## config.mk

```make
export PLATFORM = ihp-sg13g2
export DESIGN_NAME = div_unit
export DESIGN_NICKNAME = d
export VERILOG_FILES = /design/src/rtl/div_unit.sv
export SDC_FILE = /design/constraint.sdc
export NUM_CORES = 1
export LEC_CHECK = 0
export BUFFER_PORTS_ARGS = -buffer_cell sg13g2_buf_2
export CAP_MARGIN = 20
export CORE_ASPECT_RATIO = 1.4
export CORE_MARGIN = 20
export CORE_UTILIZATION = 61
export CTS_CLUSTER_DIAMETER = 50
export DETAILED_ROUTE_END_ITERATION = 10
export GPL_TIMING_DRIVEN = 0
export PLACE_DENSITY = 0.89
export SLEW_MARGIN = 0
export SYNTH_ARGS = -nofsm -noshare
export SYNTH_HDL_FRONTEND = slang
export SYNTH_SLANG_ARGS = --single-unit
```

## constraint.sdc

```tcl
create_clock -name clk -period 3.5 [get_ports clk]
set_input_delay 0 -clock clk [delete_from_list [all_inputs] [get_ports clk]]
set_output_delay 0 -clock clk [all_outputs]
set_load 0.03 [all_outputs]
```

## src/rtl/div_unit.sv

```systemverilog
// Iterative restoring divider for DIV/DIVU in the EX stage.
// One quotient bit per clock; result = {remainder, quotient}, both registered.
module div_unit #(
    parameter int WIDTH = 32
) (
    input  logic               clk,
    input  logic               rst,
    input  logic               signed_div,
    input  logic [WIDTH-1:0]   opdata1,
    input  logic [WIDTH-1:0]   opdata2,
    input  logic               start,
    input  logic               annul,
    output logic [2*WIDTH-1:0] result,
    output logic               ready
);

    localparam int CW = $clog2(WIDTH + 1);

    typedef enum logic [1:0] {FREE, BYZERO, ON, END} state_t;

    state_t             state_q, state_n;
    logic [CW-1:0]      cnt_q, cnt_n;
    logic [2*WIDTH:0]   work_q, work_n;     // {partial remainder (WIDTH+1), dividend/quotient (WIDTH)}
    logic [WIDTH-1:0]   dvsr_q, dvsr_n;
    logic               neg_a_q, neg_a_n;   // dividend was negative (signed mode only)
    logic               neg_b_q, neg_b_n;   // divisor was negative (signed mode only)
    logic [2*WIDTH-1:0] result_n;
    logic               ready_n;

    logic [WIDTH-1:0]   abs_a, abs_b;
    logic [WIDTH+1:0]   diff;
    logic [2*WIDTH:0]   step;
    logic [WIDTH-1:0]   quo_raw, rem_raw, quo_fix, rem_fix;

    // Operand magnitudes and one restoring shift-subtract step on the working register
    always_comb begin
        abs_a = (signed_div && opdata1[WIDTH-1]) ? (~opdata1 + 1'b1) : opdata1;
        abs_b = (signed_div && opdata2[WIDTH-1]) ? (~opdata2 + 1'b1) : opdata2;
        // Shifted partial remainder is work_q[2W:W-1]; one extra top bit carries the borrow.
        diff  = {1'b0, work_q[2*WIDTH:WIDTH-1]} - {2'b00, dvsr_q};
        if (diff[WIDTH+1])
            step = {work_q[2*WIDTH-1:0], 1'b0};
        else
            step = {diff[WIDTH:0], work_q[WIDTH-2:0], 1'b1};
        quo_raw = step[WIDTH-1:0];
        rem_raw = step[2*WIDTH-1:WIDTH];
        // Quotient sign is the XOR of operand signs; remainder follows the dividend.
        quo_fix = (neg_a_q ^ neg_b_q) ? (~quo_raw + 1'b1) : quo_raw;
        rem_fix = neg_a_q ? (~rem_raw + 1'b1) : rem_raw;
    end

    // Next-state and next-output logic for the FREE/BYZERO/ON/END sequencer
    always_comb begin
        state_n  = state_q;
        cnt_n    = cnt_q;
        work_n   = work_q;
        dvsr_n   = dvsr_q;
        neg_a_n  = neg_a_q;
        neg_b_n  = neg_b_q;
        result_n = result;
        ready_n  = ready;
        case (state_q)
            FREE: begin
                result_n = '0;
                ready_n  = 1'b0;
                // annul takes priority over a simultaneous start
                if (start && !annul) begin
                    if (opdata2 == '0) begin
                        state_n = BYZERO;
                    end else begin
                        state_n = ON;
                        cnt_n   = '0;
                        work_n  = {{(WIDTH+1){1'b0}}, abs_a};
                        dvsr_n  = abs_b;
                        neg_a_n = signed_div & opdata1[WIDTH-1];
                        neg_b_n = signed_div & opdata2[WIDTH-1];
                    end
                end
            end
            BYZERO: begin
                state_n  = END;
                result_n = '0;
                ready_n  = 1'b1;
            end
            ON: begin
                if (annul) begin
                    state_n  = FREE;
                    result_n = '0;
                    ready_n  = 1'b0;
                end else begin
                    work_n = step;
                    cnt_n  = cnt_q + 1'b1;
                    // Last step lands straight in the result register with sign fixed.
                    if (cnt_q == CW'(WIDTH - 1)) begin
                        state_n  = END;
                        result_n = {rem_fix, quo_fix};
                        ready_n  = 1'b1;
                    end
                end
            end
            END: begin
                if (!start || annul) begin
                    state_n  = FREE;
                    result_n = '0;
                    ready_n  = 1'b0;
                end
            end
            default: begin
                state_n  = FREE;
                result_n = '0;
                ready_n  = 1'b0;
            end
        endcase
    end

    // State, datapath and output registers with synchronous reset
    always_ff @(posedge clk) begin
        if (rst) begin
            state_q <= FREE;
            cnt_q   <= '0;
            work_q  <= '0;
            dvsr_q  <= '0;
            neg_a_q <= 1'b0;
            neg_b_q <= 1'b0;
            result  <= '0;
            ready   <= 1'b0;
        end else begin
            state_q <= state_n;
            cnt_q   <= cnt_n;
            work_q  <= work_n;
            dvsr_q  <= dvsr_n;
            neg_a_q <= neg_a_n;
            neg_b_q <= neg_b_n;
            result  <= result_n;
            ready   <= ready_n;
        end
    end

endmodule

```

After elaboration in Yosys (flattened, before gate mapping)
Index checks and enable logic that the tools add are counted.
Widths: inputs -> output; s select.
{"block": "word_totals", "ff_bits": 172, "elab_cells": 72, "inputBits": 69}
{"block": "op_classes", "add_sub_neg": 6, "muxes": 27, "n_eq_ne": 9, "bitwise_logic": 8, "reduce_logical": 14}
{"cell": "$mux 65", "n": 4}
{"cell": "$mux 64", "n": 3}
{"cell": "$pmux 64 s3", "n": 1}
{"cell": "$pmux 65 s2", "n": 1}
{"cell": "$add 32x1->32 const B", "n": 4}
{"cell": "$mux 32", "n": 4}
{"cell": "$not 32->32", "n": 4}
{"cell": "$sub 34x32->34", "n": 1}
{"cell": "$logic_not 32->1", "n": 1}
{"cell": "$mux 6", "n": 3}
{"cell": "$pmux 6 s2", "n": 1}
{"cell": "$mux 2", "n": 5}
{"cell": "$ne 2x2->1 const B", "n": 4}
{"cell": "$pmux 2 s4", "n": 1}
{"cell": "$add 6x1->6 const B", "n": 1}
{"cell": "$eq 6x5->1 const B", "n": 1}
{"cell": "$reduce_and 3->1", "n": 2}
{"cell": "$eq 2x2->1 const B", "n": 2}
{"cell": "$pmux 1 s4", "n": 1}
{"cell": "$reduce_and 4->1", "n": 1}
{"cell": "$logic_and 1x1->1", "n": 3}
{"cell": "$mux 1", "n": 3}
{"cell": "$ne 3x3->1 const B", "n": 1}
{"cell": "$and 1x1->1", "n": 2}
{"cell": "other kinds (9)", "n": 10}

Depth between registers and ports, before layout
Gate-level depths: netlist of run 1.
{"block": "logic_depth", "word_depth": 8, "ltp_mapped": 26, "ltp_nobuf": 15}

Least setup slack after synthesis of run 1
No wires, ideal clock.
{"block": "synth_path", "path_type": "flip-flop to flip-flop", "startpoint": "reg dvsr_q[0]", "endpoint": "reg result[63]", "setup_slack_ps": 332, "t_arrival_ps": 3046, "period_less_slack_ps": 3168, "setup_time_ps": 122, "stages_incl_launch_ff": 26, "path_buffers": 10, "cell_sequence": "dfrbpq_1 > buf_16 > nor2b_2 > a221oi_1 > buf_4 > o21ai_1 > buf_2 > a221oi_1 > buf_4 > a221oi_1 > buf_8 > o21ai_1 > buf_4 > mux2_1 > buf_4 > nor2_2 > nand4_1 > a221oi_1 > buf_2 > nand4_1 > buf_4 > nor4_2 > nand4_1 > buf_4 > or4_1 > nand4_1"}
{"block": "synth_via", "elab_chain_cells": 8}
{"element": "from (decl)", "line_no": "24", "text": "logic [WIDTH-1:0] dvsr_q, dvsr_n;"}
{"element": "from (signal assigned)", "line_no": "131", "text": "dvsr_q <= dvsr_n;"}
{"element": "$sub 34x32->34 *", "line_no": "40", "text": "diff = {1'b0, work_q[2*WIDTH:WIDTH-1]} - {2'b00, dvsr_q};"}
{"element": "$mux 65 *", "line_no": "41", "text": "if (diff[WIDTH+1])"}
{"element": "$not 32->32", "line_no": "49", "text": "rem_fix = neg_a_q ? (~rem_raw + 1'b1) : rem_raw;"}
{"element": "$add 32x1->32", "line_no": "49"}
{"element": "$mux 32 *", "line_no": "49"}
{"element": "$mux 64 *", "line_no": "94", "text": "if (cnt_q == CW'(WIDTH - 1)) begin"}
{"element": "$mux 64 *", "line_no": "86", "text": "if (annul) begin"}
{"element": "$pmux 64 s3 *", "line_no": "62", "text": "case (state_q)"}
{"element": "to (signal assigned)", "line_no": "134", "text": "result <= result_n;"}
{"element": "to (decl)", "line_no": "13", "text": "output logic [2*WIDTH-1:0] result,"}
Every way passes the cells marked *; elsewhere a longest branch is shown, timed or not. The select of a mux whose other input is x is not followed.
A chain may end at the register's enable or synchronous reset.

Final worst setup path of run 1
{"block": "layout_path", "startpoint": "reg dvsr_q[0]", "endpoint": "reg result[61]"}
The elaborated chain is that of the path after synthesis.

==> impl_metrics.yaml, run 1 <==
layout:
  postLayoutCoreUtil: 0.805
  ff_latch_area_um2: 8430
  multi_input_area_um2: 13800
  n_antenna_cell: 0
  flow.area_growth_from_synthesis_pct: 28.3
  number_of_fillers_in_the_final_layout: 1467
  drive_gt1_frac: 0.127
  final_cell_count_no_fill: 2482
  final_net_count: 2541
timing:
  final.setup_skew_ns: 0.0126
  post-route-min-period_ns: 3.77
  rsz0062_at_grt: "yes"
  timing.final.ws_setup_ns: -0.270
  finalHoldViolations: 0
  drv_fanout: 1
  tightest_slew_margin_relative_to_the_limit: 0.856
  worst_slew_pin_slew_ns: 0.360
  final_max_slew_viol_count: 0
  finalSetupViolCount: 31
  fmax_mhz: 265
  post-route-period-util: 1.08
  final.hold.worst_slack_ns: 0.0308
global_route:
  groute.usage.overall: 0.155
  grt_busiest_layer: "Metal2"
  global_route.overflow_total: 0
  grt_pass1_vias: 14575
  grt_start_max_net_pins: 17
  grt_first_pass_wirelength_mm: 104
  grt.metal4_usage: 0.0529
  number_of_antenna_violations_at_the_first_check_in_global_routing: 0
  globalRoutemetal3Util: 0.186
  grtUsagemetal2: 0.416
yosys:
  netlist_area_um2: 24500
  yosysWarnings: 1
  synth_largest_type_area_fraction: 0.345
  synth_area_leader_cell: "dfrbpq_1"
  post_synth.cell_area_avg_um2: 13.1
  synthCells: 1872
  netlist-cell-type-count: 37
  synth.yosys.seq_area_share: 0.345
  ys_top_cells_by_area: "dfrbpq_1 34%, nor2_1 8.5%, xnor2_1 6.9%"
  dominantRegCellSynth: "dfrbpq_1"
  ys_seq_elements: 172
floorplan:
  die_area_um2: 57900
  die_width_um: 209
  pin_count: 134
  floorplan.die.height_um: 277
  std_cell_rows: 61
  floorplan.initialDensity: 0.628
  nWellTaps: 0
  coreArea_um2: 39000
drt:
  number_of_detailed_route_iterations_in_the_first_pass: 5
  drtAntennaViolNets: 0
  detailedRoute.firstIterationViolations: 1789
  totalWireLength_mm: 74.4
  vias_per_cell: 6.73
  wl_per_cell_um: 30.0
  vias: 16699
  drc: 0
cts:
  cts_buffers: 49
  cts_htree_levels: 5
  cts_tree: "done"
  cts-root-to-sink-buffers: 3
  cts_num_sinks: 172
  worstSkewPairLatency_ns: 0.38
  clk_transition_reported_paths_ns: 0.03
  clock_tree.root_cell: "buf_8"
power:
  internal-power_w: 0.00460
  max-vdd-ir-drop_uv: 5110
  cellLeakagePower_nw: 726
  clock_power_share: 0.344
  power_w: 0.00600
  power_frac_seq: 0.459
  comb_power_share: 0.197
  power.switching_w: 0.00140
  power.density_nw_per_um2: 191
  switching_share: 0.233
placed_design:
  buffer_ports.inserted: 124
  gp_routability_congestion: 0.558
  post-place-cells: 2269
  hpwlAfterDp_mm: 47.7
outcome:
  outcome: "finished, violations left"
  failed_checks: "max-fanout violations, negative setup slack"
critical_path:
  type_of_destination_of_the_critical_path: "register"
  cp_data_required_time_ns: 3.75
  crit_start: "dvsr_q[0]"
  crit-reg2reg-capture: "result[61]"
  cp.arrival_ns: 4.02
  setup.reg_to_reg.worst_slack_ns: -0.27
  worst-setup-path-type: "register to register"
  crit_fanout: 8
  critical_path.endpoint: "result[61]"
  crit-reg2reg-launch: "dvsr_q[0]"
  critical_path.startpoint_type: "register"
  worstRegToRegCells: 26
run:
  max-cap-violations: 0
hold_path:
  worstHoldPathType: "input pin to register"
-- power groups by stage --
stage	Sequential, W	Clock (W)	Combinational, W
floorplan	0.00278	0	0.000666
global placement	0.00277	0	0.000858
detailed placement	0.00278	0	0.000921
CTS	0.00275	0.00203	0.00102
global route	0.00276	0.00215	0.00126
finish	0.00275	0.00206	0.00118
-- layout by cell type, fill, tap and decap left out, types with 20 or more instances in the layout --
cell type / instances
a21o_1: 21
a21oi_1: 121
a221oi_1: 21
a22oi_1: 77
and2_1: 20
buf_1: 333
buf_16: 25
buf_2: 181
buf_4: 22
buf_8: 44
dfrbpq_1: 170
dlygate4sd3_1: 59
inv_1: 69
nand2_1: 178
nand2b_1: 53
nand3_1: 56
nand4_1: 25
nor2_1: 280
nor2b_1: 37
nor3_1: 42
o21ai_1: 166
tiehi: 172
xnor2_1: 116
xor2_1: 61
-- worst min-delay path by stage --
stage                     start  slack, ns    endpoint  depth (start not counted)
finish              opdata1[14]       0.03  work_q[14]                          7
global route        opdata1[21]       0.02  work_q[21]                          6
floorplan           opdata1[31]       0.10  work_q[31]                          2
global placement    opdata1[31]       0.22  work_q[31]                          3
detailed placement  opdata1[31]       0.23  work_q[31]                          3
CTS                 opdata1[21]      0.005  work_q[21]                          6
-- through the flow --
step | cell area (µm²) | TNS, ns | setup WS (ns)
after global routing | 31400 | -9.97 | -0.472
after detailed placement | 27600 | -42.21 | -1.27
after CTS | 30700 | -0.00566 | -0.00566
after global placement | 26800 | -3.39 | -0.309
after floorplan | 25700 | 0 | 0.332
final | 31400 | -3.18 | -0.270
-- sequential cells by signal, summed over array words and instances (netlist names) --
signal	count
neg_b_q	1
cnt_q	6
work_q	65
dvsr_q	32
state_q	2
ready	1
result	64
neg_a_q	1
-- Yosys cell counts, types with 47 or more instances --
| library cell | count |
|---|---|
| buf_1 | 167 |
| inv_1 | 57 |
| nor2_1 | 285 |
| buf_2 | 47 |
| xnor2_1 | 116 |
| a21oi_1 | 127 |
| nand2b_1 | 55 |
| nand3_1 | 56 |
| nand2_1 | 186 |
| xor2_1 | 61 |
| dfrbpq_1 | 172 |
| o21ai_1 | 166 |
| a22oi_1 | 77 |
-- layout make-up --
cell class,instances,share of cell area
Tie cell,172,0.0398
Timing Repair Buffer,386,0.125
Sequential cell,172,0.269
Clock inverter,12,0.00208
Buffer,229,0.0668
Inverter,57,0.00989
Multi-Input combinational cell,1405,0.440
Clock buffer,49,0.0479
-- kinds of logic (layout without fill, tap and decap cells) --
logic type,after synthesis,in the layout,share of synthesized area
AOI/OAI and AO/OA,414,414,0.167
xor gates and xnor gates,177,177,0.105
buffers and inverters,294,733,0.0968
DFF,172,172,0.345
muxes,10,10,0.00742
other,1,172,0.000297
and+or+nand+nor,804,804,0.278
-- critical path, cell delays in order, from the launching register on --
cell and delay [ns]:
dfrbpq_2 0.22, buf_16 0.09, nor2b_2 0.11, a221oi_1 0.17, buf_4 0.15, o21ai_1 0.07
buf_4 0.09, a221oi_1 0.16, buf_4 0.15, a221oi_1 0.11, buf_4 0.11, o21ai_1 0.15
buf_4 0.16, mux2_1 0.19, buf_8 0.10, buf_16 0.08, buf_4 0.10, nand4_1 0.05
nand4_1 0.15, a221oi_1 0.17, nand4_1 0.16, buf_4 0.13, nor4_2 0.21, buf_2 0.16
nand3_1 0.13, o21ai_1 0.17, nand3_1 0.10
-- per-layer routing --
metal   share of wire  routed length (µm)
Metal2           0.46               34000
Metal3           0.34               25100
Metal4           0.20               15000
Metal5         0.0043                 318
-- what timing repair did --
action | in CTS | in global routing
hold buffers | 59 | 0
setup buffers | 63 | 54
pin swaps | 19 | 68
endpoints found under the setup margin | 73 | 98
resized for setup | 35 | 62
endpoints found under the hold margin | 52 | 0
Note: power is estimated with default switching activity, not from simulation.
==> run 2: changes to the inputs <==
Settings changed: BUFFER_PORTS_ARGS -buffer_cell sg13g2_buf_2 to -buffer_cell sg13g2_buf_4, RECOVER_POWER set to 25.
==> run 2 against run 1 <==
The run still ends with max-fanout violations, negative setup slack unresolved. Clock-buffer cell count did not move. Final area fell by 0.19%. Largest power group unchanged. Cell count fell by 0.68%. Maximum frequency rose by 5.0%.
==> impl_metrics.yaml, run 2 (same netlist as run 1, synthesis figures left out) <==
drt:
  drtAntennaViolNets: 0
  detailedRoute.firstIterationViolations: 1714
  vias_per_cell: 6.55
  totalWireLength_mm: 70.4
  number_of_detailed_route_iterations_in_the_first_pass: 5
  vias: 16158
  drc: 0
  wl_per_cell_um: 28.6
power:
  power.density_nw_per_um2: 190
  cellLeakagePower_nw: 732
  power_w: 0.00595
  max-vdd-ir-drop_uv: 6220
layout:
  drive_gt1_frac: 0.0998
  reg_top3: "work_q x65, result x64, dvsr_q x32"
  final_cell_count_no_fill: 2465
  flow.area_growth_from_synthesis_pct: 28.0
  number_of_fillers_in_the_final_layout: 1482
  largest-register: "work_q"
  final_cell_mix: "372 x buf_1, 284 x nor2_1, 184 x nand2_1, 172 x tiehi, 167 x dfrbpq_1"
  largest_register_ffs: 65
  layout_commonest_cell: "buf_1"
  n_antenna_cell: 0
  final_net_count: 2524
hold_path:
  worstHoldPathType: "input pin to register"
timing:
  rsz0062_at_grt: "yes"
  finalSetupViolCount: 9
  worst_slew_pin_slew_ns: 0.371
  post-route-min-period_ns: 3.59
  post-route-period-util: 1.03
  timing.final.ws_setup_ns: -0.0898
  finalHoldViolations: 0
  sum_of_negative_setup_slack_ns: -0.455
  final_max_slew_viol_count: 0
  fmax_mhz: 279
  drv_fanout: 1
  final.setup_skew_ns: 0.0141
  tightest_slew_margin_relative_to_the_limit: 0.852
critical_path:
  setup.reg_to_reg.worst_slack_ns: -0.09
  type_of_destination_of_the_critical_path: "register"
  critical_path.startpoint_type: "register"
  worst-setup-path-type: "register to register"
  crit_fanout: 8
  cp_data_required_time_ns: 3.76
  cp.arrival_ns: 3.85
cts:
  cts_htree_levels: 5
  cts_tree: "done"
  clock_tree.root_cell: "buf_8"
  cts-root-to-sink-buffers: 3
  cts_num_sinks: 172
  worstSkewPairLatency_ns: 0.39
  cts_buffers: 49
  clk_transition_reported_paths_ns: 0.03
placed_design:
  buffer_ports.inserted: 124
  post-place-cells: 2269
  hpwlAfterDp_mm: 49.6
  gp_routability_congestion: 0.558
floorplan:
  floorplan.die.height_um: 277
  floorplan.initialDensity: 0.628
  die_area_um2: 57900
  die_width_um: 209
  pin_count: 134
  coreArea_um2: 39000
  nWellTaps: 0
  std_cell_rows: 61
outcome:
  outcome: "finished, violations left"
  failed_checks: "max-fanout violations, negative setup slack"
global_route:
  grt_first_pass_wirelength_mm: 103
  number_of_antenna_violations_at_the_first_check_in_global_routing: 0
  grt_pass1_vias: 14384
  grt_start_max_net_pins: 17
  global_route.overflow_total: 0
  groute.usage.overall: 0.154
run:
  max-cap-violations: 0
[run 2: cell types whose count changed in the layout (fill, tap and decap cells not counted), moves of 2 or more]
| cell | before | now |
|---|---|---|
| a21oi_2 | 7 | 5 |
| buf_16 | 25 | 16 |
| buf_8 | 44 | 50 |
| dfrbpq_2 | 2 | 5 |
| buf_4 | 22 | 95 |
| nand2_2 | 9 | 3 |
| nor2_2 | 6 | 2 |
| nand2_1 | 178 | 184 |
| buf_2 | 181 | 49 |
| buf_1 | 333 | 372 |
| dfrbpq_1 | 170 | 167 |
| nor2_1 | 280 | 284 |
| a21oi_1 | 121 | 123 |
| dlygate4sd3_1 | 59 | 65 |
[run 2: where the power goes]
part / switching, W / internal (W)
clock: 0.000693 / 0.00137
sequential: 0.0000156 / 0.00274
combinational: 0.000662 / 0.000475
[run 2: path summary, 6_finish.rpt]
kind / from / to / cells past startpoint
worst max-delay path: dvsr_q[0] / result[61] / 23
worst min register to register: result[54] / result[54] / 2
worst max register to register: dvsr_q[0] / result[61] / 23
worst min-delay path: signed_div / dvsr_q[31] / 4
[run 2: what timing repair did]
item | 4_1_cts | 5_1_grt
setup buffers | 36 | 52
hold endpoints to repair | 57 | 0
setup endpoints to repair | 81 | 91
hold buffers | 65 | 0
resized for setup | 39 | 47
pin swaps | 33 | 46
[run 2: area by class of cell]
type                       count  area [µm²]  area share
inverter                      57         310     0.00991
multi-input combinational   1405       13800       0.440
tie                          172        1250      0.0399
timing repair buffer         375        4040       0.129
sequential                   172        8440       0.269
buffer                       223        1950      0.0621
clock buffer                  49        1500      0.0480
clock inverter                12        65.3     0.00209
[run 2: metrics by stage]
stage / setup slack, ns / area [µm²] / hold slack, ns / utilization
3_3_place_gp: -0.326 / 27500 / 0.205 / 0.706
5_1_grt: -0.236 / 31300 / 0.0268 / 0.804
6_report: -0.0898 / 31300 / 0.0384 / 0.804
2_1_floorplan: 0.332 / 25700 / 0.105 / -
3_5_place_dp: -1.33 / 28200 / 0.219 / 0.725
4_1_cts: -0.0922 / 31200 / 0.00615 / 0.802
[run 2: worst max-delay path, cell delays in order (launching register included)]
cell	delay [ns]
dfrbpq_2	0.23
nor2b_2	0.11
a221oi_1	0.20
buf_4	0.16
o21ai_1	0.08
a221oi_1	0.17
buf_4	0.13
a221oi_1	0.09
buf_4	0.11
o21ai_1	0.16
buf_4	0.16
mux2_2	0.20
nor2_2	0.14
buf_8	0.12
nand4_1	0.11
a221oi_1	0.17
buf_2	0.13
nand4_1	0.15
buf_4	0.13
nor4_2	0.19
buf_1	0.15
nand3_1	0.14
o21ai_1	0.13
nand3_1	0.09
[run 2: layer usage]
| metal | wire [µm] | global-route usage | vias up |
|---|---|---|---|
| Metal1 | - | - | 7366 |
| Metal5 | 96 | 0 | - |
| Metal2 | 33800 | 0.423 | 7338 |
| Metal3 | 24000 | 0.184 | 1425 |
| Metal4 | 12500 | 0.0426 | 29 |
